This design was run with modified .lib files in place of the original ASAP7 PDK's. Gate delays, capacitances and power were changed (see the excerpt below), so these are not the results of the original ASAP7. The PDK's .lef, .gds and wire RC files are unchanged.

[src/rtl/step_clock_controller_pkg.sv]
// Shared types and helpers for the step clock controller.
package step_clock_controller_pkg;

    typedef enum logic [1:0] {
        ST_IDLE     = 2'd0,
        ST_STEP     = 2'd1,
        ST_WAIT_REL = 2'd2,
        ST_RUN      = 2'd3
    } state_t;

    // Counter width able to hold 0..n-1, never narrower than one bit.
    function automatic int unsigned cnt_width(input int unsigned n);
        return (n > 1) ? $clog2(n) : 1;
    endfunction

endpackage

[src/rtl/step_clock_controller_button_debouncer.sv]
// Synchronizes a raw button, debounces it and flags the debounced rising edge
// in the same cycle the level goes high.
module button_debouncer
    import step_clock_controller_pkg::*;
#(
    parameter int unsigned DEBOUNCE_CYCLES = 500000
) (
    input  logic clk,
    input  logic reset,
    input  logic raw,
    output logic level,
    output logic rise
);

    localparam int unsigned     DB_W    = cnt_width(DEBOUNCE_CYCLES);
    localparam logic [DB_W-1:0] DB_LAST = DB_W'(DEBOUNCE_CYCLES - 1);

    logic            r_sync1;
    logic            r_sync2;
    logic [DB_W-1:0] r_cnt;
    logic            r_level;
    logic            r_rise;

    always_ff @(posedge clk or posedge reset) begin
        if (reset) begin
            r_sync1 <= 1'b0;
            r_sync2 <= 1'b0;
            r_cnt   <= '0;
            r_level <= 1'b0;
            r_rise  <= 1'b0;
        end else begin
            r_sync1 <= raw;
            r_sync2 <= r_sync1;
            r_rise  <= 1'b0;
            if (r_sync2 == r_level) begin
                r_cnt <= '0;
            end else if (r_cnt == DB_LAST) begin
                r_cnt   <= '0;
                r_level <= ~r_level;
                r_rise  <= ~r_level;
            end else begin
                r_cnt <= r_cnt + DB_W'(1);
            end
        end
    end

    assign level = r_level;
    assign rise  = r_rise;

endmodule

[src/rtl/step_clock_controller.sv]
// Generates processor step enables from a debounced push button or a free-running
// divider, and counts the steps issued.
module step_clock_controller
    import step_clock_controller_pkg::*;
#(
    parameter int unsigned DEBOUNCE_CYCLES = 500000,
    parameter int unsigned RUN_DIV         = 25000000,
    parameter int unsigned CNT_W           = 16
) (
    input  logic             clk,
    input  logic             reset,
    input  logic             push_button,
    input  logic             run_mode,
    input  logic             halt,
    output logic             step_en,
    output logic [CNT_W-1:0] step_count,
    output logic             btn_db,
    output logic             running
);

    localparam int unsigned      DIV_W    = cnt_width(RUN_DIV);
    localparam logic [DIV_W-1:0] DIV_LAST = DIV_W'(RUN_DIV - 1);

    logic             w_btn_level;
    logic             w_btn_rise;
    logic             r_rm_sync1;
    logic             r_rm_s;
    state_t           r_state;
    logic [DIV_W-1:0] r_div;
    logic             r_step_en;
    logic             r_running;
    logic [CNT_W-1:0] r_step_count;

    button_debouncer #(
        .DEBOUNCE_CYCLES(DEBOUNCE_CYCLES)
    ) u_button_debouncer (
        .clk  (clk),
        .reset(reset),
        .raw  (push_button),
        .level(w_btn_level),
        .rise (w_btn_rise)
    );

    // run_mode is a slow switch: synchronized only, not debounced.
    always_ff @(posedge clk or posedge reset) begin
        if (reset) begin
            r_rm_sync1 <= 1'b0;
            r_rm_s     <= 1'b0;
        end else begin
            r_rm_sync1 <= run_mode;
            r_rm_s     <= r_rm_sync1;
        end
    end

    always_ff @(posedge clk or posedge reset) begin
        if (reset) begin
            r_state   <= ST_IDLE;
            r_div     <= '0;
            r_step_en <= 1'b0;
            r_running <= 1'b0;
        end else begin
            r_step_en <= 1'b0;
            case (r_state)
                ST_IDLE: begin
                    if (r_rm_s) begin
                        r_state   <= ST_RUN;
                        r_div     <= '0;
                        r_running <= 1'b1;
                    end else if (w_btn_rise) begin
                        r_state   <= ST_STEP;
                        r_step_en <= 1'b1;
                    end
                end
                ST_STEP: begin
                    r_state <= ST_WAIT_REL;
                end
                ST_WAIT_REL: begin
                    if (r_rm_s) begin
                        r_state   <= ST_RUN;
                        r_div     <= '0;
                        r_running <= 1'b1;
                    end else if (!w_btn_level) begin
                        r_state <= ST_IDLE;
                    end
                end
                ST_RUN: begin
                    if (!halt) begin
                        if (r_div == DIV_LAST) begin
                            r_div     <= '0;
                            r_step_en <= 1'b1;
                        end else begin
                            r_div <= r_div + DIV_W'(1);
                        end
                    end
                    // A held button on exit must be released before the next manual step.
                    if (!r_rm_s) begin
                        r_running <= 1'b0;
                        r_state   <= w_btn_level ? ST_WAIT_REL : ST_IDLE;
                    end
                end
                default: begin
                    r_state <= ST_IDLE;
                end
            endcase
        end
    end

    always_ff @(posedge clk or posedge reset) begin
        if (reset) begin
            r_step_count <= '0;
        end else if (r_step_en) begin
            r_step_count <= r_step_count + CNT_W'(1);
        end
    end

    assign step_en    = r_step_en;
    assign step_count = r_step_count;
    assign btn_db     = w_btn_level;
    assign running    = r_running;

endmodule

[config.mk]
export PLATFORM = asap7
export DESIGN_NAME = step_clock_controller
export DESIGN_NICKNAME = d
export VERILOG_FILES = /design/src/rtl/step_clock_controller_pkg.sv /design/src/rtl/step_clock_controller_button_debouncer.sv /design/src/rtl/step_clock_controller.sv
export SDC_FILE = /design/constraint.sdc
export NUM_CORES = 1
export LEC_CHECK = 0
export BC_NLDM_LIB_FILES = /design/modified/asap7sc7p5t_AO_RVT_FF_nldm_211120.lib /design/modified/asap7sc7p5t_INVBUF_RVT_FF_nldm_220122.lib /design/modified/asap7sc7p5t_OA_RVT_FF_nldm_211120.lib /design/modified/asap7sc7p5t_SIMPLE_RVT_FF_nldm_211120.lib /design/modified/asap7sc7p5t_SEQ_RVT_FF_nldm_220123.lib
export BUFFER_PORTS_ARGS = -buffer_cell BUFx4_ASAP7_75t_R
export CORE_AREA = 1.2 1.2 10.9 13.5
export CORNER = BC
export CTS_CLUSTER_SIZE = 30
export DETAILED_ROUTE_END_ITERATION = 10
export DIE_AREA = 0 0 12.1 14.7
export HOLD_SLACK_MARGIN = 8.0
export SYNTH_ARGS = -nofsm -noshare
export SYNTH_HDL_FRONTEND = slang
export SYNTH_SLANG_ARGS = --single-unit
[constraint.sdc]
# times in ps, capacitances in fF
create_clock -name clk -period 190 [get_ports clk]
set_clock_uncertainty 20 [all_clocks]
set_input_delay 28.5 -clock clk [delete_from_list [all_inputs] [get_ports clk]]
set_output_delay 28.5 -clock clk [all_outputs]
set_load 1 [all_outputs]
[asap7_excerpts/config.mk]
# Excerpt of asap7/config.mk
# The design's config.mk overrides what is set with ?=.
export DONT_USE_CELLS          = *x1p*_ASAP7* *xp*_ASAP7*
export DONT_USE_CELLS          += SDF* ICG*
export IO_PLACER_H             ?= M4
export IO_PLACER_V             ?= M5
export PLACE_DENSITY ?= 0.60
export MIN_ROUTING_LAYER       ?= M2
export MIN_CLK_ROUTING_LAYER   ?= M4
export MAX_ROUTING_LAYER       ?= M7
[asap7_excerpts/tech.lef]
# Excerpt of asap7/lef/asap7_tech_1x_201209.lef
LAYER M2
  TYPE ROUTING ;
  DIRECTION HORIZONTAL ;
  WIDTH 0.018 ;
  PITCH 0.045 0.036 ;
END M2
LAYER M3
  TYPE ROUTING ;
  DIRECTION VERTICAL ;
  PITCH 0.036 ;
  WIDTH 0.018 ;
END M3
LAYER M4
  TYPE ROUTING ;
  DIRECTION HORIZONTAL ;
  PITCH 0.048 ;
  WIDTH 0.024 ;
END M4
LAYER M5
  TYPE ROUTING ;
  DIRECTION VERTICAL ;
  PITCH 0.048 ;
  WIDTH 0.024 ;
END M5
LAYER M6
  TYPE ROUTING ;
  DIRECTION HORIZONTAL ;
  PITCH 0.064 ;
  WIDTH 0.032 ;
END M6
LAYER M7
  TYPE ROUTING ;
  DIRECTION VERTICAL ;
  PITCH 0.064 ;
  WIDTH 0.032 ;
  TYPE ROUTING ;
  DIRECTION VERTICAL ;
END M7
# Excerpt of asap7/lef/asap7sc7p5t_28_R_1x_220121a.lef
SITE asap7sc7p5t
  CLASS CORE ;
  SIZE 0.054 BY 0.270 ;
END asap7sc7p5t
[asap7_excerpts/setRC.tcl]
# Excerpt of asap7/setRC.tcl
# Resistance in kohm and capacitance in fF, per um of wire. Final timing uses extracted values instead.
set_layer_rc -layer M2 -resistance 4.62311E-02 -capacitance 1.84542E-01
set_layer_rc -layer M3 -resistance 3.63251E-02 -capacitance 1.53955E-01
set_layer_rc -layer M4 -resistance 2.03083E-02 -capacitance 1.89434E-01
set_layer_rc -layer M5 -resistance 1.93005E-02 -capacitance 1.71593E-01
set_layer_rc -layer M6 -resistance 1.18619E-02 -capacitance 1.76146E-01
set_layer_rc -layer M7 -resistance 1.25311E-02 -capacitance 1.47030E-01
set_wire_rc -signal -resistance 3.23151E-02 -capacitance 1.73323E-01
set_wire_rc -clock -resistance 5.13971E-02 -capacitance 1.44549E-01
[asap7_excerpts/modified/cells.lib]
/* modified .lib: these are not the original PDK's values */
/* An excerpt, not the whole library; the values are the modified ones that the flow read. It holds,
   for a selection of cell families, the type with the most instances after synthesis of run 1. Some
   cells of the worst setup path after synthesis of run 1 are included. Delay tables are given for
   some arcs of that path, cut to the rows and columns near its slews and loads. Where several
   tables fit an arc's edges, the slowest sets its delay; tables that set no delay on this path are
   left out. Further tables are examples, with their first few index points only. Units and nominal
   conditions, the same in each file, are given once. Other cells, attributes and tables are
   omitted. */
/* /design/modified/asap7sc7p5t_AO_RVT_FF_nldm_211120.lib (modified) */
library (asap7sc7p5t_AO_RVT_FF_nldm_211120) {
  delay_model : table_lookup;
  capacitive_load_unit (1,ff);
  leakage_power_unit : "1pW";
  time_unit : "1ps";
  voltage_unit : "1V";
  nom_voltage : 0.77;
  lu_table_template (delay_template_7x7_x1) {
    variable_1 : input_net_transition;
    variable_2 : total_output_net_capacitance;
  }
  cell (AO21x1_ASAP7_75t_R) {
    area : 0.08748;
    leakage_power () {
      value : 99.2383;
    }
    pin (Y) {
      direction : output;
      function : "(A1 * A2) + (B)";
      timing () {
        related_pin : "A1";
        timing_sense : positive_unate;
        timing_type : combinational;
        cell_rise (delay_template_7x7_x1) {
          index_1 ("5, 10");
          index_2 ("0.72, 1.44, 2.88");
          values ( \
            "10.0905, 11.952, 15.2862", \
            "10.809, 12.6735, 16.0033" \
          );
        }
      }
    }
    pin (A1) {
      direction : input;
      capacitance : 0.489806;
      rise_capacitance : 0.489806;
      fall_capacitance : 0.483162;
    }
    pin (A2) {
      direction : input;
      capacitance : 0.500997;
      rise_capacitance : 0.500997;
      fall_capacitance : 0.500861;
    }
    pin (B) {
      direction : input;
      capacitance : 0.501226;
      rise_capacitance : 0.495186;
      fall_capacitance : 0.501226;
    }
  }
}
/* /design/modified/asap7sc7p5t_INVBUF_RVT_FF_nldm_220122.lib (modified) */
library (asap7sc7p5t_INVBUF_RVT_FF_nldm_211120) {
  lu_table_template (delay_template_7x7_x1) {
    variable_1 : input_net_transition;
    variable_2 : total_output_net_capacitance;
  }
  cell (BUFx2_ASAP7_75t_R) {
    area : 0.0729;
    leakage_power () {
      value : 69.5829;
    }
    pin (Y) {
      direction : output;
      function : "A";
    }
    pin (A) {
      direction : input;
      capacitance : 0.519338;
      rise_capacitance : 0.519338;
      fall_capacitance : 0.519035;
    }
  }
  cell (BUFx3_ASAP7_75t_R) {
    area : 0.08748;
    pin (Y) {
      direction : output;
      function : "A";
      timing () {
        related_pin : "A";
        timing_sense : positive_unate;
        timing_type : combinational;
        cell_fall (delay_template_7x7_x1) {
          index_1 ("5, 10, 20");
          index_2 ("1.44, 2.88, 5.76");
          values ( \
            "10.7143, 12.1314, 14.5218", \
            "12.1345, 13.5527, 15.9372", \
            "14.8487, 16.2635, 18.6525" \
          );
        }
      }
    }
    pin (A) {
      direction : input;
      capacitance : 0.624162;
      rise_capacitance : 0.624029;
      fall_capacitance : 0.624162;
    }
  }
  cell (BUFx6f_ASAP7_75t_R) {
    area : 0.1458;
    pin (Y) {
      direction : output;
      function : "A";
      timing () {
        related_pin : "A";
        timing_sense : positive_unate;
        timing_type : combinational;
        cell_fall (delay_template_7x7_x1) {
          index_1 ("5, 10, 20");
          index_2 ("2.88, 5.76, 11.52");
          values ( \
            "10.2626, 11.6978, 14.1097", \
            "11.7613, 13.186, 15.6156", \
            "14.4677, 15.9145, 18.2996" \
          );
        }
      }
    }
    pin (A) {
      direction : input;
      capacitance : 1.19984;
      rise_capacitance : 1.19984;
      fall_capacitance : 1.19666;
    }
  }
  cell (INVx1_ASAP7_75t_R) {
    area : 0.04374;
    leakage_power () {
      value : 21.2005;
    }
    pin (Y) {
      direction : output;
      function : "!A";
      timing () {
        related_pin : "A";
        timing_sense : negative_unate;
        timing_type : combinational;
        cell_rise (delay_template_7x7_x1) {
          index_1 ("5, 10, 20");
          index_2 ("0.72, 1.44, 2.88");
          values ( \
            "3.86104, 5.32916, 8.20395", \
            "4.9598, 6.57931, 9.44115", \
            "6.51475, 8.66595, 12.0557" \
          );
        }
      }
    }
    pin (A) {
      direction : input;
      capacitance : 0.629019;
      rise_capacitance : 0.628984;
      fall_capacitance : 0.629019;
    }
  }
}
/* /design/modified/asap7sc7p5t_OA_RVT_FF_nldm_211120.lib (modified) */
library (asap7sc7p5t_OA_RVT_FF_nldm_211120) {
  lu_table_template (delay_template_7x7_x1) {
    variable_1 : input_net_transition;
    variable_2 : total_output_net_capacitance;
  }
  power_lut_template (power_template_7x7_x1) {
    variable_1 : input_transition_time;
    variable_2 : total_output_net_capacitance;
  }
  cell (OA211x2_ASAP7_75t_R) {
    area : 0.11664;
    pin (Y) {
      direction : output;
      function : "(A1 * B * C) + (A2 * B * C)";
      timing () {
        related_pin : "C";
        timing_sense : positive_unate;
        timing_type : combinational;
        when : "(A1 * A2 * B)";
        cell_fall (delay_template_7x7_x1) {
          index_1 ("5, 10");
          index_2 ("1.44, 2.88, 5.76");
          values ( \
            "16.2862, 18.0289, 20.7975", \
            "17.2024, 18.953, 21.7293" \
          );
        }
      }
    }
    pin (A1) {
      direction : input;
      capacitance : 0.470814;
      rise_capacitance : 0.466876;
      fall_capacitance : 0.470814;
    }
    pin (A2) {
      direction : input;
      capacitance : 0.496265;
      rise_capacitance : 0.495958;
      fall_capacitance : 0.496265;
    }
    pin (B) {
      direction : input;
      capacitance : 0.380205;
      rise_capacitance : 0.380205;
      fall_capacitance : 0.374353;
    }
    pin (C) {
      direction : input;
      capacitance : 0.389117;
      rise_capacitance : 0.389117;
      fall_capacitance : 0.382054;
    }
  }
  cell (OAI21x1_ASAP7_75t_R) {
    area : 0.11664;
    leakage_power () {
      value : 51.2818;
    }
    pin (Y) {
      direction : output;
      function : "(!A1 * !A2) + (!B)";
      internal_power () {
        related_pin : "B";
        when : "(!A1 * A2)";
        rise_power (power_template_7x7_x1) {
          index_1 ("5, 10");
          index_2 ("0.72, 1.44, 2.88");
          values ( \
            "0.412465, 0.42044, 0.431532", \
            "0.402909, 0.407722, 0.417891" \
          );
        }
      }
    }
    pin (A1) {
      direction : input;
      capacitance : 1.07811;
      rise_capacitance : 1.07811;
      fall_capacitance : 1.06568;
    }
    pin (A2) {
      direction : input;
      capacitance : 0.93866;
      rise_capacitance : 0.937521;
      fall_capacitance : 0.93866;
    }
    pin (B) {
      direction : input;
      capacitance : 1.19963;
      rise_capacitance : 1.19909;
      fall_capacitance : 1.19963;
    }
  }
}
/* /design/modified/asap7sc7p5t_SIMPLE_RVT_FF_nldm_211120.lib (modified) */
library (asap7sc7p5t_SIMPLE_RVT_FF_nldm_250407) {
  lu_table_template (delay_template_7x7) {
    variable_1 : input_net_transition;
    variable_2 : total_output_net_capacitance;
  }
  power_lut_template (power_template_7x7) {
    variable_1 : input_transition_time;
    variable_2 : total_output_net_capacitance;
  }
  cell (AND3x1_ASAP7_75t_R) {
    area : 0.08748;
    cell_leakage_power : 37.3997;
    leakage_power () {
      value : 37.3997;
    }
    pin (Y) {
      direction : output;
      function : "(A * B * C)";
      timing () {
        related_pin : "A";
        timing_sense : positive_unate;
        timing_type : combinational;
        cell_rise (delay_template_7x7) {
          index_1 ("5, 10");
          index_2 ("0.72, 1.44, 2.88");
          values ( \
            "7.85686, 9.1338, 11.3142", \
            "8.48322, 9.75306, 11.9301" \
          );
        }
      }
      internal_power () {
        related_pin : "C";
        rise_power (power_template_7x7) {
          index_1 ("5, 10, 20");
          index_2 ("0.72, 1.44");
          values ( \
            "0.322291, 0.331044", \
            "0.312788, 0.321446", \
            "0.303971, 0.309635" \
          );
        }
      }
    }
    pin (A) {
      direction : input;
      capacitance : 0.463859;
      rise_capacitance : 0.46322;
      fall_capacitance : 0.463859;
    }
    pin (B) {
      direction : input;
      capacitance : 0.434837;
      rise_capacitance : 0.434837;
      fall_capacitance : 0.426906;
    }
    pin (C) {
      direction : input;
      capacitance : 0.458246;
      rise_capacitance : 0.458246;
      fall_capacitance : 0.449769;
    }
  }
  cell (NAND2x1_ASAP7_75t_R) {
    area : 0.08748;
    cell_leakage_power : 68.6414;
    leakage_power () {
      value : 68.6414;
    }
    pin (Y) {
      direction : output;
      function : "(!A) + (!B)";
      timing () {
        related_pin : "A";
        timing_sense : negative_unate;
        timing_type : combinational;
        cell_rise (delay_template_7x7) {
          index_1 ("5, 10");
          index_2 ("0.72, 1.44, 2.88");
          values ( \
            "4.18767, 5.26889, 7.37062", \
            "5.07275, 6.16043, 8.27647" \
          );
        }
      }
    }
    pin (A) {
      direction : input;
      capacitance : 0.884764;
      rise_capacitance : 0.884764;
      fall_capacitance : 0.857154;
    }
    pin (B) {
      direction : input;
      capacitance : 0.886051;
      rise_capacitance : 0.884731;
      fall_capacitance : 0.886051;
    }
  }
  cell (NOR2x1_ASAP7_75t_R) {
    area : 0.08748;
    cell_leakage_power : 29.8174;
    leakage_power () {
      value : 29.8174;
    }
    pin (Y) {
      direction : output;
      function : "(!A * !B)";
      timing () {
        related_pin : "A";
        timing_sense : negative_unate;
        timing_type : combinational;
        cell_rise (delay_template_7x7) {
          index_1 ("5, 10, 20");
          index_2 ("0.72, 1.44");
          values ( \
            "3.70679, 4.73882", \
            "4.37261, 5.43758", \
            "5.2304, 6.50014" \
          );
        }
      }
    }
    pin (A) {
      direction : input;
      capacitance : 1.1766;
      rise_capacitance : 1.13697;
      fall_capacitance : 1.1766;
    }
    pin (B) {
      direction : input;
      capacitance : 1.19253;
      rise_capacitance : 1.19253;
      fall_capacitance : 1.19041;
    }
  }
  cell (OR3x1_ASAP7_75t_R) {
    area : 0.08748;
    cell_leakage_power : 44.4121;
    leakage_power () {
      value : 44.4121;
    }
    pin (Y) {
      direction : output;
      function : "(A) + (B) + (C)";
    }
    pin (A) {
      direction : input;
      capacitance : 0.647158;
      rise_capacitance : 0.647158;
      fall_capacitance : 0.645942;
    }
    pin (B) {
      direction : input;
      capacitance : 0.607055;
      rise_capacitance : 0.595445;
      fall_capacitance : 0.607055;
    }
    pin (C) {
      direction : input;
      capacitance : 0.639805;
      rise_capacitance : 0.626831;
      fall_capacitance : 0.639805;
    }
  }
  cell (OR4x1_ASAP7_75t_R) {
    area : 0.10206;
    pin (Y) {
      direction : output;
      function : "(A) + (B) + (C) + (D)";
      timing () {
        related_pin : "D";
        timing_sense : positive_unate;
        timing_type : combinational;
        cell_fall (delay_template_7x7) {
          index_1 ("5, 10");
          index_2 ("1.44, 2.88");
          values ( \
            "17.8637, 20.8291", \
            "18.3632, 21.3255" \
          );
        }
      }
    }
    pin (A) {
      direction : input;
      capacitance : 0.650361;
      rise_capacitance : 0.650361;
      fall_capacitance : 0.648826;
    }
    pin (B) {
      direction : input;
      capacitance : 0.607509;
      rise_capacitance : 0.596123;
      fall_capacitance : 0.607509;
    }
    pin (C) {
      direction : input;
      capacitance : 0.606211;
      rise_capacitance : 0.593669;
      fall_capacitance : 0.606211;
    }
    pin (D) {
      direction : input;
      capacitance : 0.624139;
      rise_capacitance : 0.610503;
      fall_capacitance : 0.624139;
    }
  }
  cell (TIEHIx1_ASAP7_75t_R) {
    area : 0.04374;
    cell_leakage_power : 0.631338;
    leakage_power () {
      value : 0.631338;
    }
    pin (H) {
      direction : output;
      function : "1";
    }
  }
  cell (XNOR2x2_ASAP7_75t_R) {
    area : 0.16038;
    cell_leakage_power : 97.25;
    leakage_power () {
      value : 97.25;
    }
    pin (Y) {
      direction : output;
      function : "(A * B) + (!A * !B)";
      timing () {
        related_pin : "A";
        timing_sense : non_unate;
        timing_type : combinational;
        cell_rise (delay_template_7x7) {
          index_1 ("5, 10");
          index_2 ("1.44, 2.88, 5.76");
          values ( \
            "11.8191, 13.1115, 15.4319", \
            "12.4777, 13.7732, 16.0912" \
          );
        }
      }
    }
    pin (A) {
      direction : input;
      capacitance : 0.919904;
      rise_capacitance : 0.914455;
      fall_capacitance : 0.919904;
    }
    pin (B) {
      direction : input;
      capacitance : 0.862189;
      rise_capacitance : 0.862189;
      fall_capacitance : 0.780484;
    }
  }
}
/* /design/modified/asap7sc7p5t_SEQ_RVT_FF_nldm_220123.lib (modified) */
library (asap7sc7p5t_SEQ_RVT_FF_nldm_220123) {
  lu_table_template (delay_template_7x7) {
    variable_1 : input_net_transition;
    variable_2 : total_output_net_capacitance;
  }
  power_lut_template (passive_power_template_7x1) {
    variable_1 : input_transition_time;
  }
  cell (DFFASRHQNx1_ASAP7_75t_R) {
    area : 0.37908;
    leakage_power () {
      value : 162.07;
    }
    pin (QN) {
      direction : output;
      function : "IQN";
      timing () {
        related_pin : "CLK";
        timing_sense : non_unate;
        timing_type : rising_edge;
        cell_fall (delay_template_7x7) {
          index_1 ("5, 10, 20");
          index_2 ("1.44, 2.88, 5.76");
          values ( \
            "28.7129, 33.1972, 40.0368", \
            "29.8043, 34.2891, 41.1267", \
            "31.7895, 36.2804, 43.1183" \
          );
        }
      }
    }
    pin (CLK) {
      direction : input;
      capacitance : 0.477994;
      rise_capacitance : 0.477994;
      fall_capacitance : 0.47781;
      internal_power () {
        when : "(!D * !RESETN * !SETN * !QN)";
        rise_power (passive_power_template_7x1) {
          index_1 ("5, 10");
          values ( \
            "0.30774, 0.303287" \
          );
        }
      }
    }
    pin (D) {
      direction : input;
      capacitance : 0.592258;
      rise_capacitance : 0.592258;
      fall_capacitance : 0.589485;
    }
    pin (RESETN) {
      direction : input;
      capacitance : 0.762764;
      rise_capacitance : 0.762764;
      fall_capacitance : 0.760288;
    }
    pin (SETN) {
      direction : input;
      capacitance : 1.10624;
      rise_capacitance : 1.104;
      fall_capacitance : 1.10624;
    }
    ff (IQN,IQNN) {
      clear : "!SETN";
      clocked_on : "CLK";
      next_state : "!D";
      preset : "!RESETN";
    }
  }
}
Results with the modified .lib:
Word-level counts from Yosys, hierarchy flattened
Index checks and enable logic that the tools add are counted.
{"block": "word_totals", "regBits": 70, "wordCells": 58, "output_inout_bits": 19, "input_bits": 5}
{"block": "op_classes", "eq_ne": 11, "n_reduce_logical": 7, "n_addsub": 3, "n_bitwise": 2, "n_mux": 23}
{"operator": "$mux 25", "count": 3}
{"operator": "$pmux 25 s2", "count": 1}
{"operator": "$mux 19", "count": 2}
{"operator": "$add 25x1->25 const B", "count": 1}
{"operator": "$eq 25x25->1 const B", "count": 1}
{"operator": "$add 19x1->19 const B", "count": 1}
{"operator": "$eq 19x19->1 const B", "count": 1}
{"operator": "$add 16x1->16 const B", "count": 1}
{"operator": "$mux 2", "count": 6}
{"operator": "$reduce_and 3->1", "count": 3}
{"operator": "$mux 1", "count": 8}
{"operator": "$pmux 2 s4", "count": 1}
{"operator": "$eq 2x2->1 const B", "count": 2}
{"operator": "$ne 2x2->1 const B", "count": 2}
{"operator": "$pmux 1 s2", "count": 2}
{"operator": "$ne 3x2->1 const B", "count": 1}
{"operator": "$ne 3x3->1 const B", "count": 1}
{"operator": "$eq 2x1->1 const B", "count": 1}
{"operator": "$logic_not 2->1", "count": 1}
{"operator": "$ne 2x1->1 const B", "count": 1}
{"operator": "$not 1->1", "count": 2}
{"operator": "$reduce_and 2->1", "count": 1}
{"operator": "$reduce_bool 2->1", "count": 1}
{"operator": "$reduce_or 2->1", "count": 1}
{"operator": "$eq 1x1->1", "count": 1}

Depth between registers and ports, before layout
Gate-level depths: netlist of run 1.
{"block": "depth", "word_depth": 4, "depth_mapped": 10, "depth_no_buf": 5}

Hierarchy
Synthesis of run 1 repeated with hierarchy kept, for this count alone.
{"block": "unflattened", "hier_cells": 344, "area_unflattened_um2": 53.654}
{"module": "step_clock_controller", "instances": 1, "cells_per_inst": 236, "seq_area_each_um2": 17.817, "area_per_inst_um2": 36.290}
{"module": "button_debouncer", "instances": 1, "cells_per_inst": 108, "seq_area_each_um2": 8.719, "area_per_inst_um2": 17.365}

Worst setup path before layout of run 1
OpenSTA, ideal clock, no wires.
{"block": "synth_timing", "path_kind": "register to register", "from": "register r_div[21]", "to": "register r_div[14]", "path_stages_with_launch": 8, "setup_slack_ps": 18.6, "path_buffers": 2, "synth_period_minus_slack_ps": 171.4, "t_arrival_ps": 148.2, "cell_sequence": "DFFASRHQNx1 -> OR4x1 -> OR5x1 -> OR4x1 -> OA21x2 -> BUFx3 -> OA211x2 -> BUFx6f"}
{"block": "synth_via", "elab_chain_cells": 4}
{"item": "from (decl)", "line": "step_clock_controller.sv:29", "rtl": "logic [DIV_W-1:0] r_div;"}
{"item": "from (signal assigned)", "line": "step_clock_controller.sv:92", "rtl": "r_div <= r_div + DIV_W'(1);"}
{"item": "$eq 25x25->1", "line": "step_clock_controller.sv:88", "rtl": "if (r_div == DIV_LAST) begin"}
{"item": "$mux 25", "line": "step_clock_controller.sv:88"}
{"item": "$mux 25", "line": "step_clock_controller.sv:87", "rtl": "if (!halt) begin"}
{"item": "$pmux 25 s2", "line": "step_clock_controller.sv:63", "rtl": "case (r_state)"}
Every way passes these cells. The select of a mux whose other input is x is not followed.
A chain may end at the register's enable or synchronous reset.

Worst setup path after layout of run 1
{"block": "layout_timing", "from": "register r_div[1]", "to": "register r_div[22]"}
{"block": "layout_via", "elab_chain_cells": 4}
{"item": "$add 25x1->25 or $eq 25x25->1 (tied branches)", "line": "step_clock_controller.sv:92, step_clock_controller.sv:88"}
{"item": "$mux 25 (*)", "line": "step_clock_controller.sv:88"}
{"item": "$mux 25 (*)", "line": "step_clock_controller.sv:87"}
{"item": "$pmux 25 s2 (*)", "line": "step_clock_controller.sv:63"}
Mark *: on every way between the ends. The rest lies on a longest branch, timed or not. The select of a mux whose other input is x is not followed.

Cells and area after synthesis of run 1, for the excerpt's cell types
{"cell": "DFFASRHQNx1", "count": 70, "area_um2": 26.536}
{"cell": "INVx1", "count": 40, "area_um2": 1.750}
{"cell": "AND3x1", "count": 24, "area_um2": 2.100}
{"cell": "NAND2x1", "count": 19, "area_um2": 1.662}
{"cell": "OR3x1", "count": 19, "area_um2": 1.662}
{"cell": "OAI21x1", "count": 18, "area_um2": 2.100}
{"cell": "OR4x1", "count": 18, "area_um2": 1.837}
{"cell": "XNOR2x2", "count": 12, "area_um2": 1.925}
{"cell": "AO21x1", "count": 7, "area_um2": 0.612}
{"cell": "BUFx2", "count": 7, "area_um2": 0.510}
{"cell": "NOR2x1", "count": 5, "area_um2": 0.437}
{"cell": "BUFx6f", "count": 4, "area_um2": 0.583}
{"cell": "OA211x2", "count": 2, "area_um2": 0.233}
{"cell": "BUFx3", "count": 1, "area_um2": 0.087}
{"cell": "TIEHIx1", "count": 1, "area_um2": 0.044}
{"cell": "types not in the excerpt (16)", "count": 82, "area_um2": 9.550}
{"cell": "total", "count": 329, "area_um2": 51.628}

Slew, load and delay along the worst setup path after synthesis of run 1
OpenSTA, ideal clock, no wires.
{"block": "synth_path_start", "path_kind": "register to register", "launch_clock_arrival_ps": 0.0}
{"cell": "DFFASRHQNx1", "pins": "CLK->QN", "edges": "rise->fall", "input_transition_ps": 0.0, "fanout": 5, "load_cap_fF": 3.86, "arc_delay_ps": 34.4, "out_arrival_ps": 34.4}
{"cell": "OR4x1", "pins": "C->Y", "edges": "fall->fall", "input_transition_ps": 22.3, "fanout": 5, "load_cap_fF": 3.82, "arc_delay_ps": 24.1, "out_arrival_ps": 58.5}
{"cell": "OR5x1", "pins": "E->Y", "edges": "fall->fall", "input_transition_ps": 15.9, "fanout": 1, "load_cap_fF": 0.62, "arc_delay_ps": 20.6, "out_arrival_ps": 79.1}
{"cell": "OR4x1", "pins": "D->Y", "edges": "fall->fall", "input_transition_ps": 6.8, "fanout": 3, "load_cap_fF": 2.57, "arc_delay_ps": 20.4, "out_arrival_ps": 99.5}
{"cell": "OA21x2", "pins": "A2->Y", "edges": "fall->fall", "input_transition_ps": 12.1, "fanout": 1, "load_cap_fF": 0.62, "arc_delay_ps": 10.5, "out_arrival_ps": 110.0}
{"cell": "BUFx3", "pins": "A->Y", "edges": "fall->fall", "input_transition_ps": 3.7, "fanout": 8, "load_cap_fF": 3.35, "arc_delay_ps": 12.1, "out_arrival_ps": 122.2}
{"cell": "OA211x2", "pins": "C->Y", "edges": "fall->fall", "input_transition_ps": 7.9, "fanout": 1, "load_cap_fF": 1.20, "arc_delay_ps": 16.5, "out_arrival_ps": 138.7}
{"cell": "BUFx6f", "pins": "A->Y", "edges": "fall->fall", "input_transition_ps": 6.4, "fanout": 1, "load_cap_fF": 0.59, "arc_delay_ps": 9.5, "out_arrival_ps": 148.2}
{"block": "synth_capture", "t_arrival_ps": 148.2, "required_time_ps": 166.8, "setup_slack_ps": 18.6}

Results with the modified .lib:
==> impl_metrics.json, run 1 <==
{
  "status": "finished clean",
  "hold_depth": 1,
  "die_area_um2": 178,
  "nNetsFinal": 440,
  "cellLeakagePower_nw": 20.0,
  "rsz0062_at_grt": "false",
  "clockBufferDepth": 2,
  "critPathRequiredTime_ps": 200,
  "cts.reportedPaths.clkPinSlew_ps": 14,
  "use_m4_pct": 1.33,
  "drive_gt1_share_pct": 27.5,
  "post_drt_wl_per_cell_um": 1.59,
  "ys_warn_count": 1,
  "routed_wl_um": 841,
  "syn_area_um2": 51.6,
  "gp_congestion": 0.550,
  "vias_per_cell": 6.22,
  "ys_top_cells_by_area": "DFFASRHQNx1 (51%), AND3x1 (4.1%), OAI21x1 (4.1%)",
  "grt_use_m3_pct": 12.9,
  "pwr_density_cell_nw_per_um2": 10900,
  "ys.flop_type": "DFFASRHQNx1",
  "busiest_layer": "M3",
  "worstMarginPinSlew_ps": 101,
  "synth_top_area_share_pct": 51.4,
  "cts_root_buffer": "BUFx4",
  "die-width_um": 12.1,
  "ys_ff_latch": 70,
  "fin_crit_ps": 174,
  "critPathLaunchType": "flop",
  "grt_use_m2_pct": 12.6,
  "drtIter0Drc": 79,
  "endpoint_kind": "flop",
  "fin_crit_sh_pct": 91.7,
  "rows": 45,
  "ant_nets": 0,
  "finalSetupTns_ps": 0,
  "crit_start": "r_div[1]",
  "port-buffer-count": 23,
  "setup_viol": 0,
  "maxCapViolations": 0,
  "cts_setup_buffers": 0,
  "r2r-start": "r_div[1]",
  "worst-path-max-fanout": 9,
  "worstPathArrival_ps": 184,
  "worst_r2r_endpoint": "r_div[22]",
  "hold_viol": 0,
  "multi_input_area_um2": 21.8,
  "async_reset_ff_share_pct": 100,
  "core_area_um2": 117,
  "insertion_delay_ps": 40,
  "grt_pass1_wl_um": 1410,
  "dieHeight_um": 14.7,
  "tritoncts": "built",
  "htree_levels": 3,
  "critPathCapture": "r_div[22]",
  "syn_inst": 329,
  "place_hpwl_um": 599,
  "cts_buffers": 9,
  "power.total_mw": 0.663,
  "area_growth_syn_to_layout_pct": 18.1,
  "io_pins": 24,
  "yosysUniqueCellTypes": 31,
  "ys_seq_area_share_pct": 51.4,
  "firstDrtPassIters": 3,
  "grt_util_all_layers_pct": 6.00,
  "diodes": 0,
  "yosys.cell_count.top_type": "DFFASRHQNx1",
  "hold_path.class": "reg2reg",
  "initial_core_util_pct": 44.2,
  "grt_overflow": 0,
  "nFillCells": 634,
  "ff_latch_area_um2": 26.5,
  "route.detailed.drc": 0,
  "cts.sink_count": 70,
  "peakVddDrop_mv": 3.47,
  "rrSetupSlack_ps": 16,
  "slew_headroom_pct": 68.4,
  "syn_avg_cell_area_um2": 0.157,
  "rr_worst_depth": 5,
  "fmax_mhz": 5740,
  "synth_area_leader_cell": "DFFASRHQNx1",
  "timing.final.max_slew_violations": 0,
  "grt_pass1_vias": 3126,
  "grt_max_degree": 71,
  "vias": 3296,
  "crit_type": "reg2reg",
  "utilization_pct": 52.2,
  "synthTopCellsByCount": "DFFASRHQNx1 (70), INVx1 (40), AND3x1 (24)"
}
cell families (layout without fill, tap and decap cells):
kind of cell           count (synthesis)  count (layout)  synth area share [%]
other                                  1              70                0.0847
buffers and inverters                 55              97                  6.35
flip-flops                            70              70                  51.4
AO/OA/AOI/OAI                         39              39                  8.90
XOR/XNOR                              24              24                  7.46
AND/OR/NAND/NOR                      140             140                  25.8
sequential cells by signal, summed over array words and instances (netlist names):
signal / flops
r_div: 25
u_button_debouncer.r_cnt: 19
step_count: 16
r_state: 2
r_rm_s: 1
r_rm_sync1: 1
running: 1
step_en: 1
u_button_debouncer.level: 1
u_button_debouncer.r_sync1: 1
u_button_debouncer.r_sync2: 1
u_button_debouncer.rise: 1
worst max-delay path, cell delays in order, from the launching register on:
cell and delay (ps):
DFFASRHQNx1 36, OR5x1 32, OR5x1 27, OR4x1 21
OR4x1 18, AOI22x1 8
power breakdown:
group	switching, mW	leakage [nW]	internal (mW)	total, mW
sequential	0.0110	6.07	0.307	0.318
combinational	0.0484	13.1	0.0213	0.0697
clock	0.195	0.784	0.0804	0.275
worst min path at each step:
stage                           from       to  slack [ps]
final                        running  running           8
after floorplan           r_rm_sync1   r_rm_s           1
after detailed placement  r_rm_sync1   r_rm_s           2
after CTS                    running  running           9
after global routing         running  running           9
after global placement    r_rm_sync1   r_rm_s           1
layout by cell type, fill, tap and decap left out, types with 15 or more instances in the layout:
| master | count |
|---|---|
| TIEHIx1 | 70 |
| DFFASRHQNx1 | 70 |
| NAND2x1 | 19 |
| AND3x1 | 24 |
| AND2x2 | 19 |
| OR4x1 | 18 |
| BUFx2 | 15 |
| INVx1 | 40 |
| OAI21x1 | 18 |
| OR3x1 | 19 |
| BUFx4 | 32 |
metal layers:
| layer | wire length, µm | share of wire, % |
|---|---|---|
| M7 | 0 | 0 |
| M6 | 0 | 0 |
| M5 | 25 | 3.0 |
| M4 | 44 | 5.2 |
| M3 | 462 | 55 |
| M2 | 308 | 37 |
metrics by stage:
| stage | area (µm²) | setup slack [ps] | std cells | hold WS [ps] |
|---|---|---|---|---|
| 6_report | 61.0 | 15.7 | 530 | 8.36 |
| 5_1_grt | 61.0 | 13.2 | 530 | 9.32 |
| 4_1_cts | 60.9 | 17.5 | 529 | 8.50 |
| 3_5_place_dp | 58.5 | 19.6 | 500 | 1.57 |
| 3_3_place_gp | 58.5 | 21.8 | 500 | 1.40 |
| 2_1_floorplan | 54.6 | 18.6 | 398 | 1.25 |
what timing repair did:
item / 4_1_cts / 5_1_grt
hold buffers: 13 / 1
resized for setup: 0 / 0
endpoints found under the hold margin: 82 / 2
cell type report:
type                            count  area share (%)
Clock buffer                       10            1.63
Clock inverter                      6           0.741
Inverter                           40            2.87
Multi-Input combinational cell    203            35.7
Sequential cell                    70            43.5
Tap cell                           90            4.31
Tie cell                           70            5.02
Timing Repair Buffer               41            6.19
(Power assumes the default switching activity.)
==> run 2, diff against run 1 <==
Settings changed: CORE_AREA 1.2 1.2 10.9 13.5 to 1.2 1.2 11.1 13.8, DIE_AREA 0 0 12.1 14.7 to 0 0 12.3 15, RECOVER_POWER set to 25, SYNTH_HIERARCHICAL set to 1, SYNTH_MINIMUM_KEEP_SIZE set to 0.
Results with the modified .lib:
==> run 2 against run 1 <==
Area after synthesis rose by 3.9%. Largest cell class unchanged. Utilization fell by 0.47 points. Combinational power rose by 12%. Sequential share of layout area fell by 1.5 points. Total power rose by 2.6%. Cell count rose by 2.8%. Die area rose by 3.7%. Non-clock buffer count rose by 3.
==> impl_metrics.json, run 2 <==
{
  "yosysUniqueCellTypes": 35,
  "syn_inst": 344,
  "drive_gt1_share_pct": 25.2,
  "syn_avg_cell_area_um2": 0.156,
  "route.detailed.drc": 0,
  "insertion_delay_ps": 41,
  "ys.flop_type": "DFFASRHQNx1",
  "nFillCells": 653,
  "cts.reportedPaths.clkPinSlew_ps": 16,
  "pwr-share-clk_pct": 41.9,
  "hold_path.class": "reg2reg",
  "drtIter0Drc": 74,
  "ys_ff_latch": 70,
  "die-width_um": 12.3,
  "die_area_um2": 185,
  "pwr_density_cell_nw_per_um2": 10800,
  "grt_use_m3_pct": 13.1,
  "cts.sink_count": 70,
  "vias": 3386,
  "endpoint_kind": "flop",
  "setup_viol": 0,
  "worstMarginPinSlew_ps": 138,
  "diodes": 0,
  "cellLeakagePower_nw": 20.1,
  "cp_top_family": "simple AND/OR/NAND/NOR gates",
  "synth_area_leader_cell": "DFFASRHQNx1",
  "synthAdderAreaFrac_pct": 0,
  "synth-simple-area-share_pct": 23.8,
  "slew_headroom_pct": 57.0,
  "port-buffer-count": 23,
  "synth_compound_area_share_pct": 14.4,
  "grt_max_degree": 48,
  "slowest_delay_ps": 36,
  "peakVddDrop_mv": 3.02,
  "use_m4_pct": 1.95,
  "largest_register": "r_div",
  "async_reset_ff_share_pct": 100,
  "initial_core_util_pct": 44.0,
  "post_drt_wl_per_cell_um": 1.63,
  "grt_overflow": 0,
  "tritoncts": "built",
  "pwr-share-seq_pct": 46.7,
  "crit_top_cell": "OR5x1",
  "fmax_mhz": 5800,
  "p_sw_share_pct": 39.0,
  "synth_top_area_share_pct": 49.5,
  "timing.hold.ws_ps": 8.86,
  "rsz0062_at_grt": "false",
  "firstDrtPassIters": 3,
  "grt_use_m2_pct": 13.7,
  "core_area_um2": 122,
  "crit_slowest_cell": "DFFASRHQNx1",
  "place_hpwl_um": 637,
  "finalSetupTns_ps": 0,
  "nNetsFinal": 453,
  "clockBufferDepth": 2,
  "fin_crit_sh_pct": 90.8,
  "cts_setup_buffers": 0,
  "ant_nets": 0,
  "maxCapViolations": 0,
  "ys_seq_area_share_pct": 49.5,
  "fin_crit_ps": 173,
  "critPathLaunchType": "flop",
  "cts_buffers": 9,
  "hold_viol": 0,
  "worst-path-max-fanout": 5,
  "grt_pass1_wl_um": 1540,
  "htree_levels": 3,
  "yosys.cell_count.top_type": "DFFASRHQNx1",
  "cts_root_buffer": "BUFx4",
  "critPathRequiredTime_ps": 201,
  "pwr-share-comb_pct": 11.4,
  "vias_per_cell": 6.21,
  "syn_area_um2": 53.7,
  "area_growth_syn_to_layout_pct": 17.7,
  "power_switching_mw": 0.266,
  "crit_type": "reg2reg",
  "synth-xor-area-share_pct": 5.73,
  "synthTopCellsByCount": "DFFASRHQNx1 (70), INVx1 (43), OR3x1 (25)",
  "grt_pass1_vias": 3309,
  "ys_warn_count": 33,
  "io_pins": 24,
  "layout_common_cells": "DFFASRHQNx1 (70), TIEHIx1 (70), INVx1 (43)",
  "worstPathArrival_ps": 183,
  "dieHeight_um": 15,
  "ys_top_cells_by_area": "DFFASRHQNx1 (49%), OAI21x1 (4.3%), OR3x1 (4.1%)",
  "largest_reg_flops": 25,
  "grt_util_all_layers_pct": 6.26,
  "rows": 46,
  "cell_internal_pwr_mw": 0.415,
  "cts_resized": 0,
  "crit_buf_inv": 0,
  "gp_congestion": 0.534,
  "busiest_layer": "M2",
  "synth_comb_area_leader": "simple AND/OR/NAND/NOR gates",
  "timing.final.max_slew_violations": 0,
  "power.total_mw": 0.681,
  "routed_wl_um": 889,
  "path_cells": "OR5x1 -> OR5x1 -> OR4x1 -> OR5x1 -> XNOR2x1",
  "status": "finished clean"
}
run 2: changes by cell type in the layout (fill, tap and decap cells not counted), sizes merged, moves of 5 or more:
cell / change
NAND2: -6
XOR2: -5
AND2: -8
NOR2: +9
AND3: -6
OR3: +6
OR2: -5
OA31: +6
run 2: final cells by class:
type	count	area, µm²	share of cell area, %
Clock buffer	11	1.06	1.69
Clock inverter	5	0.423	0.670
Inverter	43	1.88	2.98
Multi-Input combinational cell	210	23.6	37.3
Sequential cell	70	26.5	42.0
Tap cell	92	2.68	4.25
Tie cell	70	3.06	4.85
Timing Repair Buffer	44	3.94	6.23
run 2: repair_timing:
action / 4_1_cts / 5_1_grt
hold buffers: 16 / 0
endpoints found under the hold margin: 84 / 0
setup endpoints to repair: 0 / 0
run 2: power groups by stage:
stage / logic [mW] / clock network, mW / registers [mW]
after floorplan: 0.0640 / 0 / 0.324
after global routing: 0.0840 / 0.306 / 0.319
final: 0.0779 / 0.285 / 0.318
after CTS: 0.0787 / 0.290 / 0.318
after global placement: 0.0741 / 0 / 0.325
after detailed placement: 0.0746 / 0 / 0.325
run 2: cell families after synthesis:
logic type | after synthesis
simple gates | 132
flops | 70
buf+inv | 62
compound gates | 59
xor+xnor | 19
other cells | 2
run 2: final timing paths:
path | start | endpoint | slack, ps | cells after the start
worst max-delay path | step_count[0] | step_count[15] | 17 | 5
worst min-delay path | running | running | 9 | 1
worst max register to register | step_count[0] | step_count[15] | 17 | 5
worst min register to register | running | running | 9 | 1
max in group asynchronous | reset | r_div[20] | 87 | 5
min in group asynchronous | reset | u_button_debouncer/r_cnt[6] | 12 | 3
run 2: per-stage QoR:
stage	util, %	std cells	worst slack, ps	cell area (µm²)
CTS	51.8	545	18.0	63.2
finish	51.7	545	17.5	63.1
detailed placement	49.6	513	20.5	60.6
global route	51.7	545	15.1	63.1
floorplan	-	412	21.7	56.6
global placement	49.6	513	22.9	60.6
run 2: layer usage:
layer	wire length, µm	up-vias
M3	477	105
M1	-	1321
M7	0	-
M6	0	0
M4	41	23
M2	352	1937
M5	17	0
==> run 3, diff against run 2 <==
Settings changed: RECOVER_POWER 25 to unset.
Results with the modified .lib:
==> run 3 against run 2 <==
Clock power barely moved. Setup slack barely moved. Register-to-register slack barely moved. Critical path type unchanged. Critical path depth did not move. Sequential power barely moved.
==> impl_metrics.json, run 3 (synthesized netlist as in run 2, its figures left out) <==
{
  "pre_cts_ws_ps": 20.5,
  "worstPathArrival_ps": 183,
  "placed_area_um2": 60.6,
  "grt_overflow": 0,
  "route.detailed.drc": 0,
  "endpoint_kind": "flop",
  "initial_core_util_pct": 44.0,
  "min_to": "running",
  "die-width_um": 12.3,
  "crit_type": "reg2reg",
  "die_area_um2": 185,
  "hold_path.class": "reg2reg",
  "maxCapViolations": 0,
  "rrSetupSlack_ps": 17,
  "finalSetupTns_ps": 0,
  "htree_levels": 3,
  "diodes": 0,
  "peakVddDrop_mv": 3.10,
  "cts.sink_count": 70,
  "pwr-share-clk_pct": 41.8,
  "post_drt_wl_per_cell_um": 1.63,
  "io_pins": 24,
  "worst-path-max-fanout": 5,
  "insertion_delay_ps": 41,
  "pwr_density_cell_nw_per_um2": 10800,
  "port-buffer-count": 23,
  "worst_r2r_endpoint": "step_count[15]",
  "pwr-share-comb_pct": 11.5,
  "power.total_mw": 0.681,
  "timing.final.max_slew_violations": 0,
  "clockBufferDepth": 2,
  "critPathLaunchType": "flop",
  "rows": 46,
  "fin_area_um2": 63.2,
  "critPathRequiredTime_ps": 201,
  "pwr-share-seq_pct": 46.6,
  "cell_internal_pwr_mw": 0.416,
  "cts_setup_buffers": 0,
  "grt_pass1_wl_um": 1540,
  "ant_nets": 0,
  "hold_viol": 0,
  "fin_ws_ps": 17.5,
  "gp_congestion": 0.534,
  "core_area_um2": 122,
  "grt_max_degree": 48,
  "cts_buffers": 9,
  "nNetsFinal": 453,
  "status": "finished clean",
  "dieHeight_um": 15,
  "hold_start": "running",
  "grt_util_all_layers_pct": 6.26,
  "drive_gt1_share_pct": 25.2,
  "place_hpwl_um": 637,
  "area_growth_syn_to_layout_pct": 17.8,
  "vias_per_cell": 6.21,
  "slew_headroom_pct": 68.2,
  "fin_crit_sh_pct": 90.8,
  "largest_reg_flops": 25,
  "cts_root_buffer": "BUFx4",
  "fin_crit_ps": 173,
  "cts.reportedPaths.clkPinSlew_ps": 16,
  "vias": 3387,
  "largest_register": "r_div",
  "r2r-start": "step_count[0]",
  "p_sw_share_pct": 39.0,
  "power_switching_mw": 0.265,
  "tritoncts": "built",
  "grt_pass1_vias": 3309,
  "routed_wl_um": 888,
  "drtIter0Drc": 71,
  "rr_worst_depth": 5,
  "firstDrtPassIters": 3,
  "layout_common_cells": "DFFASRHQNx1 (70), TIEHIx1 (70), INVx1 (43)",
  "setup_viol": 0,
  "fmax_mhz": 5800,
  "timing.hold.ws_ps": 8.86,
  "cellLeakagePower_nw": 20.2,
  "hold_depth": 1,
  "rsz0062_at_grt": "false",
  "worstMarginPinSlew_ps": 102
}
[run 3: worst max-delay path, stage by stage (launching register included)]
cell and delay [ps]:
DFFASRHQNx1 36, OR5x1 25, OR5x1 28, OR4x1 24, OR5x1 23, XNOR2x1 5
[run 3: worst max path at each step]
stage | slack (ps) | cells after the start | end | start
5_1_grt | 15 | 5 | step_count[15] | step_count[0]
3_3_place_gp | 23 | 5 | step_count[15] | step_count[0]
2_1_floorplan | 22 | 7 | r_div[21] | r_div[0]
4_1_cts | 18 | 5 | step_count[15] | step_count[0]
3_5_place_dp | 20 | 5 | step_count[15] | step_count[0]
6_report | 17 | 5 | step_count[15] | step_count[0]
[run 3: layout make-up]
| cell class | instances | area, µm² |
|---|---|---|
| Clock inverter | 5 | 0.423 |
| Inverter | 43 | 1.88 |
| Tie cell | 70 | 3.06 |
| Fill cell | 654 | 58.8 |
| Tap cell | 92 | 2.68 |
| Clock buffer | 11 | 1.06 |
| Multi-Input combinational cell | 210 | 23.6 |
| Timing Repair Buffer | 44 | 4.01 |
| Sequential cell | 70 | 26.5 |
[run 3: timing repair]
action                                 4_1_cts  5_1_grt
gates resized for setup                      0        0
endpoints found under the hold margin       84        0
hold buffers                                16        0
[run 3: routing by layer]
metal | track usage [%] | up-vias | wire length, µm
M1 | - | 1321 | -
M2 | 13.7 | 1934 | 351
M3 | 13.1 | 109 | 476
M4 | 1.95 | 23 | 42
M5 | 1.79 | 0 | 17
M6 | 0 | 0 | 0
M7 | 0 | - | 0
[run 3: power groups by stage]
stage,registers (mW),clock network [mW],logic (mW)
after global routing,0.319,0.306,0.0845
after global placement,0.325,0,0.0741
final,0.318,0.285,0.0784
after floorplan,0.324,0,0.0640
after CTS,0.318,0.290,0.0787
after detailed placement,0.325,0,0.0746
[run 3: through the flow]
stage | std cells | util [%]
global route | 545 | 51.8
detailed placement | 513 | 49.6
finish | 545 | 51.8
floorplan | 412 | -
global placement | 513 | 49.6
CTS | 545 | 51.8
